[src/rtl/uart_tx_scheduler.sv]
// uart_tx_scheduler
//   Round-robin arbiter sharing one UART transmitter among NUM_REQ byte
//   producers. The winner's byte is latched onto tx_data and a one-cycle
//   tx_start is issued. Further grants are then held off for one frame time
//   plus an inter-frame guard time.
//
//   Optional feature macro: UART_SCHED_PRIO0_EN
//     defined   -> requester 0 has strict priority and does not move the rr
//                  pointer; requesters 1..N-1 rotate among themselves
//     undefined -> pure round-robin across all requesters
//
// Ports
//   clk       in   system clock, rising edge
//   reset     in   asynchronous active-low reset
//   req       in   [NUM_REQ]   level request per producer, held until ack
//   data_in   in   [NUM_REQ*8] packed bytes, requester k on [8k+7:8k]
//   ack       out  [NUM_REQ]   one-hot one-cycle accept pulse
//   tx_data   out  [8]         byte presented to the transmitter
//   tx_start  out  1           one-cycle frame start strobe
//   busy      out  1           high during LOAD/frame/guard
//   grant_id  out  [GW]        index of the last granted requester
module uart_tx_scheduler #(
    parameter int NUM_REQ      = 4,
    parameter int CLKS_PER_BIT = 5208,
    parameter int FRAME_BITS   = 11,
    parameter int GUARD_BITS   = 1,
    localparam int GW          = (NUM_REQ > 2) ? $clog2(NUM_REQ) : 1
) (
    input  logic                 clk,
    input  logic                 reset,
    input  logic [NUM_REQ-1:0]   req,
    input  logic [NUM_REQ*8-1:0] data_in,
    output logic [NUM_REQ-1:0]   ack,
    output logic [7:0]           tx_data,
    output logic                 tx_start,
    output logic                 busy,
    output logic [GW-1:0]        grant_id
);

    localparam logic [31:0] FRAME_CYC = 32'(CLKS_PER_BIT * FRAME_BITS);
    localparam logic [31:0] GUARD_CYC = 32'(CLKS_PER_BIT * GUARD_BITS);

    typedef enum logic [1:0] {S_IDLE, S_LOAD, S_WAIT, S_GUARD} state_t;

    state_t          state_q, state_d;
    logic [31:0]     cnt_q, cnt_d;
    logic [GW-1:0]   ptr_q, ptr_d;
    logic [GW-1:0]   gid_q, gid_d;
    logic [7:0]      txd_q, txd_d;

    logic [GW-1:0]   win;
    logic            found;
    int              idx;

    // First set req bit searching upward from ptr_q, wrapping modulo NUM_REQ.
    // The inner j loop keeps every req/data select constant-indexed.
    always_comb begin
        win   = '0;
        found = 1'b0;
        idx   = 0;
        for (int i = 0; i < NUM_REQ; i++) begin
            idx = int'(ptr_q) + i;
            if (idx >= NUM_REQ) idx = idx - NUM_REQ;
            for (int j = 0; j < NUM_REQ; j++) begin
                if (!found && (j == idx) && req[j]) begin
                    found = 1'b1;
                    win   = GW'(j);
                end
            end
        end
`ifdef UART_SCHED_PRIO0_EN
        if (req[0]) win = '0;
`endif
    end

    always_comb begin
        state_d = state_q;
        cnt_d   = cnt_q;
        ptr_d   = ptr_q;
        gid_d   = gid_q;
        txd_d   = txd_q;
        unique case (state_q)
            S_IDLE: begin
                if (|req) begin
                    // Latch byte and id on entry so they are visible during LOAD.
                    gid_d = win;
                    for (int j = 0; j < NUM_REQ; j++)
                        if (win == GW'(j)) txd_d = data_in[j*8 +: 8];
                    // Counter starts here so LOAD itself is the first frame cycle.
                    cnt_d   = FRAME_CYC - 32'd1;
                    state_d = S_LOAD;
                end
            end
            S_LOAD: begin
`ifdef UART_SCHED_PRIO0_EN
                if (gid_q != '0)
`endif
                begin
                    if (int'(gid_q) == NUM_REQ - 1) ptr_d = '0;
                    else                            ptr_d = gid_q + 1'b1;
                end
                if (cnt_q == 32'd0) begin
                    if (GUARD_CYC != 32'd0) begin
                        cnt_d   = GUARD_CYC - 32'd1;
                        state_d = S_GUARD;
                    end else begin
                        state_d = S_IDLE;
                    end
                end else begin
                    cnt_d   = cnt_q - 32'd1;
                    state_d = S_WAIT;
                end
            end
            S_WAIT: begin
                if (cnt_q == 32'd0) begin
                    if (GUARD_CYC != 32'd0) begin
                        cnt_d   = GUARD_CYC - 32'd1;
                        state_d = S_GUARD;
                    end else begin
                        state_d = S_IDLE;
                    end
                end else begin
                    cnt_d = cnt_q - 32'd1;
                end
            end
            S_GUARD: begin
                if (cnt_q == 32'd0) state_d = S_IDLE;
                else                cnt_d   = cnt_q - 32'd1;
            end
            default: state_d = S_IDLE;
        endcase
    end

    always_ff @(posedge clk or negedge reset) begin
        if (!reset) begin
            state_q <= S_IDLE;
            cnt_q   <= '0;
            ptr_q   <= '0;
            gid_q   <= '0;
            txd_q   <= '0;
        end else begin
            state_q <= state_d;
            cnt_q   <= cnt_d;
            ptr_q   <= ptr_d;
            gid_q   <= gid_d;
            txd_q   <= txd_d;
        end
    end

    // Strobes decode straight from state so reset clears them immediately.
    always_comb begin
        ack = '0;
        for (int j = 0; j < NUM_REQ; j++)
            ack[j] = (state_q == S_LOAD) && (gid_q == GW'(j));
    end

    assign tx_start = (state_q == S_LOAD);
    assign busy     = (state_q != S_IDLE);
    assign tx_data  = txd_q;
    assign grant_id = gid_q;

endmodule
[config.mk]
export PLATFORM = ihp-sg13g2
export DESIGN_NAME = uart_tx_scheduler
export DESIGN_NICKNAME = d
export VERILOG_FILES = /design/src/rtl/uart_tx_scheduler.sv
export SDC_FILE = /design/constraint.sdc
export NUM_CORES = 1
export LEC_CHECK = 0
export BUFFER_PORTS_ARGS = -buffer_cell sg13g2_buf_2
export CAP_MARGIN = 15
export CORE_MARGIN = 24
export CORE_UTILIZATION = 30
export CTS_CLUSTER_SIZE = 8
export DETAILED_ROUTE_END_ITERATION = 7
export GPL_ROUTABILITY_DRIVEN = 0
export PLACE_DENSITY = 0.52
export REMOVE_ABC_BUFFERS = 1
export SETUP_SLACK_MARGIN = 0.1
export SKIP_CTS_REPAIR_TIMING = 1
export SYNTH_ARGS = -nofsm -noshare
export SYNTH_HDL_FRONTEND = slang
export SYNTH_SLANG_ARGS = --single-unit
[constraint.sdc]
create_clock -name clk -period 2.7 [get_ports clk]
set_input_delay 0.405 -clock clk [delete_from_list [all_inputs] [get_ports clk]]
set_output_delay 0.405 -clock clk [all_outputs]
set_load 0.01 [all_outputs]
==> results.md, run 1 <==
- Outcome: complete, no violations
- Initial antenna violation count: 0
- IO Port Bufs: 53
- DRT iter0 DRCs: 140
- DR pass1 iterations: 4
- Post-DP HPWL: 8.290 mm
- Synthesized area: 0.004810 mm^2
- Max Fclk: 542.8 MHz
- Metal4 routed wirelength: 111 um
- # diodes: 0
- CP delay by family, top: simple AND/OR/NAND/NOR gates
- Final hold violations: 0
- Worst-Skew Late Latency: 0.23 ns
- Clock sink count: 46
- Element type at the critical path end: flop
- Count leader, synth: o21ai_1
- Worst vdd ir: 2.901 mV
- CTS clk-pin slew, worst paths: 0.05 ns
- Worst-Margin Slew: 0.7442 ns
- Fillers: 1,017
- R2R Setup Slk: 0.86 ns
- RSZ-0062 raised after global routing: false
- Synthesis Warnings: 1
- Die area: 0.03049 mm^2
- Avg Cell Area, Syn: 15.32 um^2
- Sequential-to-total area share from yosys stat: 46.85%
- Final setup viols: 0
- WL Metal3: 5.403 mm
- Critical-path cell list: nor4_2 > nand4_1 > nor3_2 > a21o_1 > buf_1 > a21o_1 > a21o_1
- Gr usage total: 4.711%
- Syn Inst Count: 314
- Min Clock Period, post-route: 1.842 ns
- Grt ovf: 0
- Tot Pwr: 0.001733 W
- I/O pin total: 54
- Sequential cell area: 0.002253 mm^2
- Tapcells: 0
- Synth cell types: 31
- Metal2 Wirelength: 4.970 mm
- Wirelength per Cell: 27.30 um
- First-pass GRT wire length: 16.58 mm
- CTS tree: done
- Critical path class: reg -> reg
- Final Cycle Share: 68.23%
- Via count: 2,447
- Layout Nets: 422
- Max cap viols: 0
- Row count: 32
- Most used cell along the critical path: a21o_1
- Vias in the first global route: 2,613
- Multi-input gate area: 0.002324 mm^2
- Number of remaining DRC errors: 0
- Top cells by area, synth: dfrbpq_1 (47%), o21ai_1 (11%), nand2_1 (4.5%), nor2_1 (3.6%), a21oi_1 (3.6%)
- Core ar.: 0.01527 mm^2
- Commonest cells post-synth: o21ai_1 (60), dfrbpq_1 (46), nand2_1 (30)
- Final WL: 10.49 mm
- Max-slew violations: 0
- Starting density of the core: 31.50%
- Synthesis-to-finish area growth: 13.32%
- Worst hold path type: reg -> reg
- CP Buf/Inv Count: 1
- Max-fanout violation count: 0
- Crit path launch type: flop
- Seq cells post-synth: 46
- Largest net degree at the start of global routing: 9
- Die height: 174.6 um
- CP max FO: 8
- Die X: 174.6 um
- Post-synth top flop: dfrbpq_1
- Final ANT Viol Nets: 0
- Total CTS buffers: 9
- Worst reg2reg startpoint: cnt_q[0]
- Vias/cell: 6.372
- Fin Setup TNS: 0 ns
- Synth area leader: dfrbpq_1
- Slew HR: 70.32%
- Req. time, crit path: 2.82 ns
- Hold_sp: tx_data[7]
- Top cell type's share of synthesized area: 46.85%
- Crit-path max cell delay: 0.32 ns
- Total power density per cell area: 317.9 mW/mm^2
- Share of cells above drive strength 1: 17.97%
- H-tree depth: 3
- WP data arrival: 1.96 ns
- CTS Buffer Depth: 2
- Fin Clk Skew: 0.007163 ns
- CP startpoint: cnt_q[0]
- CTS Root Cell: buf_4
- Slowest cell on crit path: nor4_2
- P_leak: 631.2 nW
## cell usage in the layout, fill, tap and decap left out
master	synthesis	final
or4_1	2	2
nor3_2	1	1
and3_1	1	1
buf_4	3	9
nor3_1	19	19
and2_1	5	5
nand2_1	30	30
xor2_1	1	1
buf_1	9	20
inv_2	1	1
o21ai_1	60	60
nor4_1	7	7
or2_2	1	1
a21oi_1	19	19
or2_1	3	3
a21o_1	13	13
a22oi_1	5	5
nor2b_1	4	4
inv_1	18	20
buf_2	2	53
dfrbpq_1	46	46
nor2_1	24	24
nand2b_1	10	10
nor4_2	3	3
nand4_1	3	3
or3_1	1	1
xnor2_1	2	2
and4_2	1	1
a221oi_1	10	10
mux2_1	8	8
nand3_1	2	2
## power by group
group	switching, W	total, W	internal (W)
clock	0.000152	0.000278	0.000125
sequential	0.0000708	0.00114	0.00107
combinational	0.000165	0.000313	0.000147
## cell families after synthesis
logic type | after synthesis | synth area share (%)
and+or+nand+nor | 117 | 21.92
AOI/OAI and AO/OA | 107 | 22.48
DFF | 46 | 46.85
buffers and inverters | 33 | 4.829
muxes | 8 | 3.018
xor gates and xnor gates | 3 | 0.9054
## through the flow
stage / std cells / setup slack, ns / hold WS [ns] / util, % / area (um^2)
after floorplan: 300 / 0.8748 / 0.2556 / - / 4683
after global placement: 373 / 0.8151 / 0.2683 / 34.77 / 5309
after detailed placement: 373 / 0.7695 / 0.2775 / 34.77 / 5309
after CTS: 384 / 0.8627 / 0.2911 / 35.69 / 5450
after global routing: 384 / 0.6661 / 0.3031 / 35.69 / 5450
final: 384 / 0.8577 / 0.2880 / 35.69 / 5450
## routing by layer
| layer | share of wire (%) | GRT usage, % | vias up |
|---|---|---|---|
| Metal1 | - | - | 1297 |
| Metal2 | 47 | 10.18 | 1122 |
| Metal5 | 0 | 0 | - |
| Metal3 | 52 | 8.708 | 28 |
| Metal4 | 1.1 | 0.07242 | 0 |
## worst paths after layout
kind / to / depth (start not counted)
worst max-delay path: cnt_q[22] / 7
worst min register to register: tx_data[7] / 2
worst max register to register: cnt_q[22] / 7
max in group asynchronous: grant_id[1] / 3
min in group asynchronous: cnt_q[22] / 1
worst min-delay path: tx_data[7] / 2
## state kept, by name, indices dropped and copies added, names as in the netlist
| name | flops |
|---|---|
| cnt_q | 32 |
| grant_id | 2 |
| ptr_q | 2 |
| state_q | 2 |
| tx_data | 8 |
## area by class of cell
type,count,share of cell area [%]
inverters,19,1.931
clock buffers,9,2.397
repair buffers,73,11.48
clock inverters,2,0.1997
flip-flops and latches,46,41.34
multi-input cells,235,42.64
## tightest hold or removal path, cell delays in order (launching register included)
cell      delay (ns)
dfrbpq_1        0.19
nand2_1         0.04
o21ai_1         0.04
Power figures use the tool's default switching activity.
==> run 2, diff against run 1 <==
--- a/config.mk
+++ b/config.mk
@@ -5,6 +5,7 @@
 export SDC_FILE = /design/constraint.sdc
 export NUM_CORES = 1
 export LEC_CHECK = 0
+export ABC_AREA = 1
 export BUFFER_PORTS_ARGS = -buffer_cell sg13g2_buf_2
 export CAP_MARGIN = 15
 export CORE_MARGIN = 24
@@ -12,7 +13,7 @@
 export CTS_CLUSTER_SIZE = 8
 export DETAILED_ROUTE_END_ITERATION = 7
 export GPL_ROUTABILITY_DRIVEN = 0
-export PLACE_DENSITY = 0.52
+export PLACE_DENSITY = 0.53
 export REMOVE_ABC_BUFFERS = 1
 export SETUP_SLACK_MARGIN = 0.1
 export SKIP_CTS_REPAIR_TIMING = 1
==> constraint.sdc (replaced) <==
create_clock -name clk -period 1.6 [get_ports clk]
set_input_delay 0.24 -clock clk [delete_from_list [all_inputs] [get_ports clk]]
set_output_delay 0.24 -clock clk [all_outputs]
set_load 0.01 [all_outputs]
==> results.md, run 2 <==
- I/O pin total: 54 (unchanged)
- Wirelength per Cell: 20.25 um (-26%)
- Most common cell after layout, fill and taps aside: nand2_1
- Share of cells above drive strength 1: 25.56% (+7.6 points)
- Failing checks: negative setup slack
- Tapcells: 0 (unchanged)
- CTS clk-pin slew, worst paths: 0.05 ns (about the same)
- DRT iter0 DRCs: 121 (-14%)
- First-pass GRT wire length: 18.22 mm (+9.9%)
- Clock sink count: 46 (unchanged)
- Worst-Skew Late Latency: 0.23 ns (about the same)
- Metal2 Wirelength: 5.665 mm (+14%)
- Reg2reg path depth: 15 (+8)
- Commonest cells post-synth: nand2_1 (107), inv_1 (64), dfrbpq_1 (46)
- Max-slew violations: 0 (unchanged)
- Post-route setup slack: -0.2241 ns (-1.082 ns)
- Layout Nets: 621 (+47%)
- Max FFs per register: 32 (unchanged)
- Vias in the first global route: 3,147 (+20%)
- Synthesis-to-finish area growth: 28.64%
- Core ar.: 0.01791 mm^2 (+17%)
- Avg Cell Area, Syn: 12.91 um^2 (-16%)
- Gr usage total: 4.650% (-0.061 points)
- CP Buf/Inv Count: 3 (+2)
- CTS Root Cell: buf_4
- Min Clock Period, post-route: 1.824 ns (-0.01826 ns)
- Die X: 183.6 um (+5.1%)
- Slew HR: 91.01% (+21 points)
- Fillers: 1,184 (+16%)
- Total power density per cell area: 297.9 mW/mm^2 (-6.3%)
- Critical path class: reg -> reg
- Element type at the critical path end: flop
- Worst-Margin Slew: 0.2255 ns (-0.5187 ns)
- Fin Clk Skew: 0.006706 ns (-0.0004577 ns)
- Worst hold path type: in -> async
- Initial antenna violation count: 0 (unchanged)
- Setup WS pre-CTS: -0.2814 ns (-1.051 ns)
- Final ANT Viol Nets: 0 (unchanged)
- Top cells by area, synth: dfrbpq_1 (41%), nand2_1 (14%), inv_1 (6.3%), a21oi_1 (4.9%), nand3_1 (4.9%)
- Cell depth of the worst setup path: 15 (+8)
- Vias/cell: 5.199 (-18%)
- Sequential-to-total area share from yosys stat: 40.88% (-6.0 points)
- H-tree depth: 3 (unchanged)
- CTS Buffer Depth: 2 (unchanged)
- Most frequent cells in the layout: nand2_1 (90), buf_1 (81), inv_1 (64)
- P_leak: 705.8 nW (+12%)
- Max Fclk: 548.2 MHz (+1.0%)
- Seq cells post-synth: 46 (unchanged)
- Largest net degree at the start of global routing: 9 (unchanged)
- Grt ovf: 0 (unchanged)
- Final hold violations: 0 (unchanged)
- Via count: 3,031 (+24%)
- Critical-path cell list: nor2_2 > nand3b_1 > nor2_2 > nand2_2 > nor3_2 > nand4_1 > buf_2 > nor3_2 > nand3_1 > nor3_2 > nand2_2 > o21ai_1 > buf_4 > buf_1 > a21oi_2
- Metal4 routed wirelength: 58 um (-48%)
- Synthesized area: 0.005512 mm^2 (+15%)
- Total CTS buffers: 9 (unchanged)
- Die height: 183.6 um (+5.1%)
- Max-fanout violation count: 0 (unchanged)
- Row count: 35 (+9.4%)
- CTS tree: done
- Most used cell along the critical path: nor3_2
- Final setup viols: 42 (+42)
- WL Metal3: 6.082 mm (+13%)
- Starting density of the core: 30.78% (-0.72 points)
- Synthesis Warnings: 1 (unchanged)
- Crit path launch type: flop
- WP data arrival: 1.94 ns (-0.02 ns)
- Top cell type's share of synthesized area: 40.88% (-6.0 points)
- Req. time, crit path: 1.72 ns (-1.10 ns)
- Largest Register: cnt_q
- Post-DP HPWL: 9.293 mm (+12%)
- Outcome: finished with violations
- Max cap viols: 0 (unchanged)
- Sequential cell area: 0.002261 mm^2 (+0.32%)
- Slowest cell on crit path: dfrbpq_2
- Syn Inst Count: 427 (+36%)
- Worst vdd ir: 5.530 mV (+91%)
- Number of remaining DRC errors: 0 (unchanged)
- # diodes: 0 (unchanged)
- Post-synth top flop: dfrbpq_1
- IO Port Bufs: 53 (unchanged)
- Final Cycle Share: 114.0% (+46 points)
- DR pass1 iterations: 4 (unchanged)
- Final WL: 11.81 mm (+13%)
- Crit-path max cell delay: 0.19 ns (-0.13 ns)
- CP delay by family, top: simple AND/OR/NAND/NOR gates
- CP max FO: 5 (-3)
- RSZ-0062 raised after global routing: true
- Multi-input gate area: 0.002847 mm^2 (+22%)
- Synth area leader: dfrbpq_1
- Die area: 0.03369 mm^2 (+10%)
- Count leader, synth: nand2_1
- Fin Setup TNS: -7.925 ns (-7.925 ns)
- Synth cell types: 25 (-19%)
run 2: worst reg2reg max path: stages, from the launching register on:
cell and delay (ns):
dfrbpq_2 0.19, nor2_2 0.06, nand3b_1 0.12, nor2_2 0.08, nand2_2 0.07, nor3_2 0.09, nand4_1 0.12, buf_2 0.11
nor3_2 0.09, nand3_1 0.13, nor3_2 0.13, nand2_2 0.07, o21ai_1 0.12, buf_4 0.16, buf_1 0.11, a21oi_2 0.06
run 2: cell type report:
type                    instances  share of cell area (%)
clock buffers                   9                   1.842
flip-flops and latches         46                   31.88
inverters                      64                   5.015
repair buffers                158                   20.96
clock inverters                 2                  0.1535
multi-input cells             304                   40.15
run 2: per-stage QoR:
stage	instance area, um^2	hold slack [ns]	cells	power, W	utilization [%]
final	7091	0.2674	583	0.002112	39.59
after global routing	7091	0.2693	583	0.002191	39.59
after CTS	6724	0.2589	569	0.002097	37.55
after detailed placement	6583	0.2849	558	0.001635	36.76
after global placement	6583	0.2834	558	0.001634	36.76
after floorplan	5314	0.2714	414	0.001553	-
run 2: where the power goes:
group | internal [W] | switching (W)
clock | 0.000211 | 0.000251
combinational | 0.0000823 | 0.0000881
sequential | 0.00148 | 0
total | 0.00177 | 0.000339
run 2: final timing paths:
kind	endpoint	slack [ns]	startpoint
worst max-delay path	cnt_q[6]	-0.22	cnt_q[0]
worst min-delay path	cnt_q[13]	0.27	reset
worst max register to register	cnt_q[6]	-0.22	cnt_q[0]
worst min register to register	tx_data[1]	0.30	tx_data[1]
max in group asynchronous	cnt_q[24]	0.90	reset
min in group clk	tx_data[3]	0.27	data_in[27]
run 2: metal layers:
layer | up-vias | part of all wire (%) | GRT usage (%)
Metal1 | 1696 | - | -
Metal2 | 1316 | 48 | 9.933
Metal3 | 19 | 52 | 8.739
Metal4 | 0 | 0.49 | 0
Metal5 | - | 0 | 0
run 2: logic make-up (layout without fill, tap and decap cells):
family          after synthesis  count (layout)  share of synthesized area [%]
buf+inv                      77             233                          9.908
simple gates                228             228                          34.10
flops                        46              46                          40.88
xor+xnor                     17              17                          4.477
compound gates               59              59                          10.63
==> run 3, diff against run 2 <==
--- a/config.mk
+++ b/config.mk
@@ -13,10 +13,11 @@
 export CTS_CLUSTER_SIZE = 8
 export DETAILED_ROUTE_END_ITERATION = 7
 export GPL_ROUTABILITY_DRIVEN = 0
-export PLACE_DENSITY = 0.53
+export PLACE_DENSITY = 0.59
 export REMOVE_ABC_BUFFERS = 1
 export SETUP_SLACK_MARGIN = 0.1
 export SKIP_CTS_REPAIR_TIMING = 1
+export SLEW_MARGIN = 20
 export SYNTH_ARGS = -nofsm -noshare
 export SYNTH_HDL_FRONTEND = slang
 export SYNTH_SLANG_ARGS = --single-unit
==> results.md, run 3 (synthesis results as in run 2) <==
- Critical path class: reg -> reg
- WP data arrival: 1.99 ns (+0.05 ns)
- Post-route setup slack: -0.2881 ns (-0.06405 ns)
- Outcome: finished with violations
- Final ANT Viol Nets: 0 (unchanged)
- Die area: 0.03369 mm^2 (unchanged)
- CTS tree: done
- Most common cell after layout, fill and taps aside: nand2_1
- Multi-input gate area: 0.002869 mm^2 (+0.77%)
- Slowest cell on crit path: nand4_1
- R2R Setup Slk: -0.29 ns (-0.06 ns)
- Worst-Skew Late Latency: 0.23 ns (about the same)
- CTS clk-pin slew, worst paths: 0.05 ns (about the same)
- Starting density of the core: 30.78% (unchanged)
- Max Fclk: 529.6 MHz (-3.4%)
- Largest Register: cnt_q
- Number of remaining DRC errors: 0 (unchanged)
- Reg2reg path depth: 15 (unchanged)
- H-tree depth: 3 (unchanged)
- Req. time, crit path: 1.70 ns (-0.02 ns)
- Finished Layout Cells: 581 (-0.34%)
- Worst reg2reg startpoint: cnt_q[0]
- Fin Clk Skew: 0.004616 ns (-0.002089 ns)
- Tapcells: 0 (unchanged)
- Min Hold Slack: 0.2418 ns (-0.02558 ns)
- Crit-path max cell delay: 0.20 ns (about the same)
- Vias in the first global route: 3,162 (+0.48%)
- Reg2reg end: cnt_q[27]
- Die X: 183.6 um (unchanged)
- Share of cells above drive strength 1: 27.02% (+1.5 points)
- Net switching fraction of the power: 16.07% (about the same)
- Max-slew violations: 0 (unchanged)
- Slew HR: 90.29% (-0.72 points)
- Tot Pwr: 0.002098 W (-0.66%)
- Most frequent cells in the layout: nand2_1 (87), buf_1 (77), buf_2 (68)
- Fillers: 1,195 (+0.93%)
- Critical-path cell list: nor2_2 > nand3b_1 > nor2_2 > nand2_2 > nor3_2 > nand4_1 > nor3_2 > nand3_1 > nor3_2 > nand2_2 > o21ai_1 > buf_2 > buf_8 > nand2_2 > o21ai_1
- Worst hold path type: in -> async
- Layout Nets: 619 (-0.32%)
- Total CTS buffers: 9 (unchanged)
- CTS Buffer Depth: 2 (unchanged)
- # diodes: 0 (unchanged)
- Dpl cells: 559 (+0.18%)
- Combinational Power Share: 7.4% (-0.7 points)
- Final setup viols: 42 (unchanged)
- Largest net degree at the start of global routing: 9 (unchanged)
- Synthesis-to-finish area growth: 27.55%
- First-pass GRT wire length: 18.30 mm (+0.40%)
- DRT iter0 DRCs: 105 (-13%)
- RSZ-0062 raised after global routing: true
- I/O pin total: 54 (unchanged)
- Reg power frac: 70.5% (+0.5 points)
- Wirelength per Cell: 20.01 um (-1.2%)
- Max FFs per register: 32 (unchanged)
- Max-fanout violation count: 0 (unchanged)
- Finished Cell Area: 0.007031 mm^2 (-0.84%)
- Cell Area, Placed: 0.006566 mm^2 (-0.25%)
- Psw: 0.0003371 W (-0.66%)
- IO Port Bufs: 53 (unchanged)
- Total power density per cell area: 298.4 mW/mm^2 (+0.19%)
- Max cap viols: 0 (unchanged)
- Min Clock Period, post-route: 1.888 ns (+0.06405 ns)
- Initial antenna violation count: 0 (unchanged)
- Gr usage total: 4.565% (-0.085 points)
- Clock sink count: 46 (unchanged)
- Core ar.: 0.01791 mm^2 (unchanged)
- Failing checks: negative setup slack
- Final hold violations: 0 (unchanged)
- Final Cycle Share: 118.0% (+4.0 points)
- DR pass1 iterations: 4 (unchanged)
- Crit path launch type: flop
- Worst-Margin Slew: 0.2436 ns (+0.01809 ns)
- P_int: 0.001760 W (-0.66%)
- Sequential cell area: 0.002261 mm^2 (unchanged)
- Vias/cell: 5.260 (+1.2%)
- Share of total power in the clock network: 22.2% (+0.3 points)
- Worst vdd ir: 12.20 mV (+120%)
- Grt ovf: 0 (unchanged)
- Final WL: 11.62 mm (-1.5%)
- Via count: 3,056 (+0.82%)
- Die height: 183.6 um (unchanged)
- CTS Root Cell: buf_4
- Element type at the critical path end: flop
- Post-layout util: 39.26% (-0.33 points)
- CP max FO: 7 (+2)
- Post-DP HPWL: 9.240 mm (-0.57%)
- Row count: 35 (unchanged)
- P_leak: 705.6 nW (about the same)
run 3: area by class of cell:
cell class                      count  share of cell area [%]
Inverter                           64                   5.006
Multi-Input combinational cell    304                   40.80
Timing Repair Buffer              156                   20.03
Clock inverter                      2                  0.1548
Sequential cell                    46                   32.15
Clock buffer                        9                   1.858
run 3: metrics by stage:
step / TNS (ns) / setup slack, ns
3_5_place_dp: -9.230 / -0.3005
5_1_grt: -17.39 / -0.4859
3_3_place_gp: -7.463 / -0.2564
2_1_floorplan: -37.55 / -1.235
6_report: -9.524 / -0.2881
4_1_cts: -10.35 / -0.3333
run 3: how the worst max path moves through the flow:
stage | slack [ns] | cells after the start | startpoint | endpoint
final | -0.29 | 15 | cnt_q[0] | cnt_q[27]
after global routing | -0.49 | 15 | cnt_q[0] | cnt_q[17]
after CTS | -0.33 | 15 | cnt_q[1] | cnt_q[26]
after detailed placement | -0.30 | 15 | cnt_q[0] | cnt_q[26]
after global placement | -0.26 | 15 | cnt_q[0] | cnt_q[26]
after floorplan | -1.24 | 13 | cnt_q[0] | cnt_q[4]
run 3: layer usage:
layer / global-route usage, % / up-vias / routed length (um)
Metal1: - / 1695 / -
Metal2: 10.32 / 1343 / 5683
Metal3: 8.141 / 18 / 5869
Metal4: 0 / 0 / 70
Metal5: 0 / - / 0
run 3: critical path: cells and delay by family (launching register included):
kind,cells,cell delay [ns]
flops,1,0.19
compound gates,2,0.19
buf+inv,2,0.23
simple gates,11,1.14
run 3: power groups by stage:
stage	Clock, W	Combinational (W)	Sequential (W)
after floorplan	0	0.0000559	0.00150
after global placement	0	0.000139	0.00150
after detailed placement	0	0.000139	0.00150
after CTS	0.000485	0.000140	0.00148
after global routing	0.000527	0.000171	0.00148
final	0.000465	0.000154	0.00148
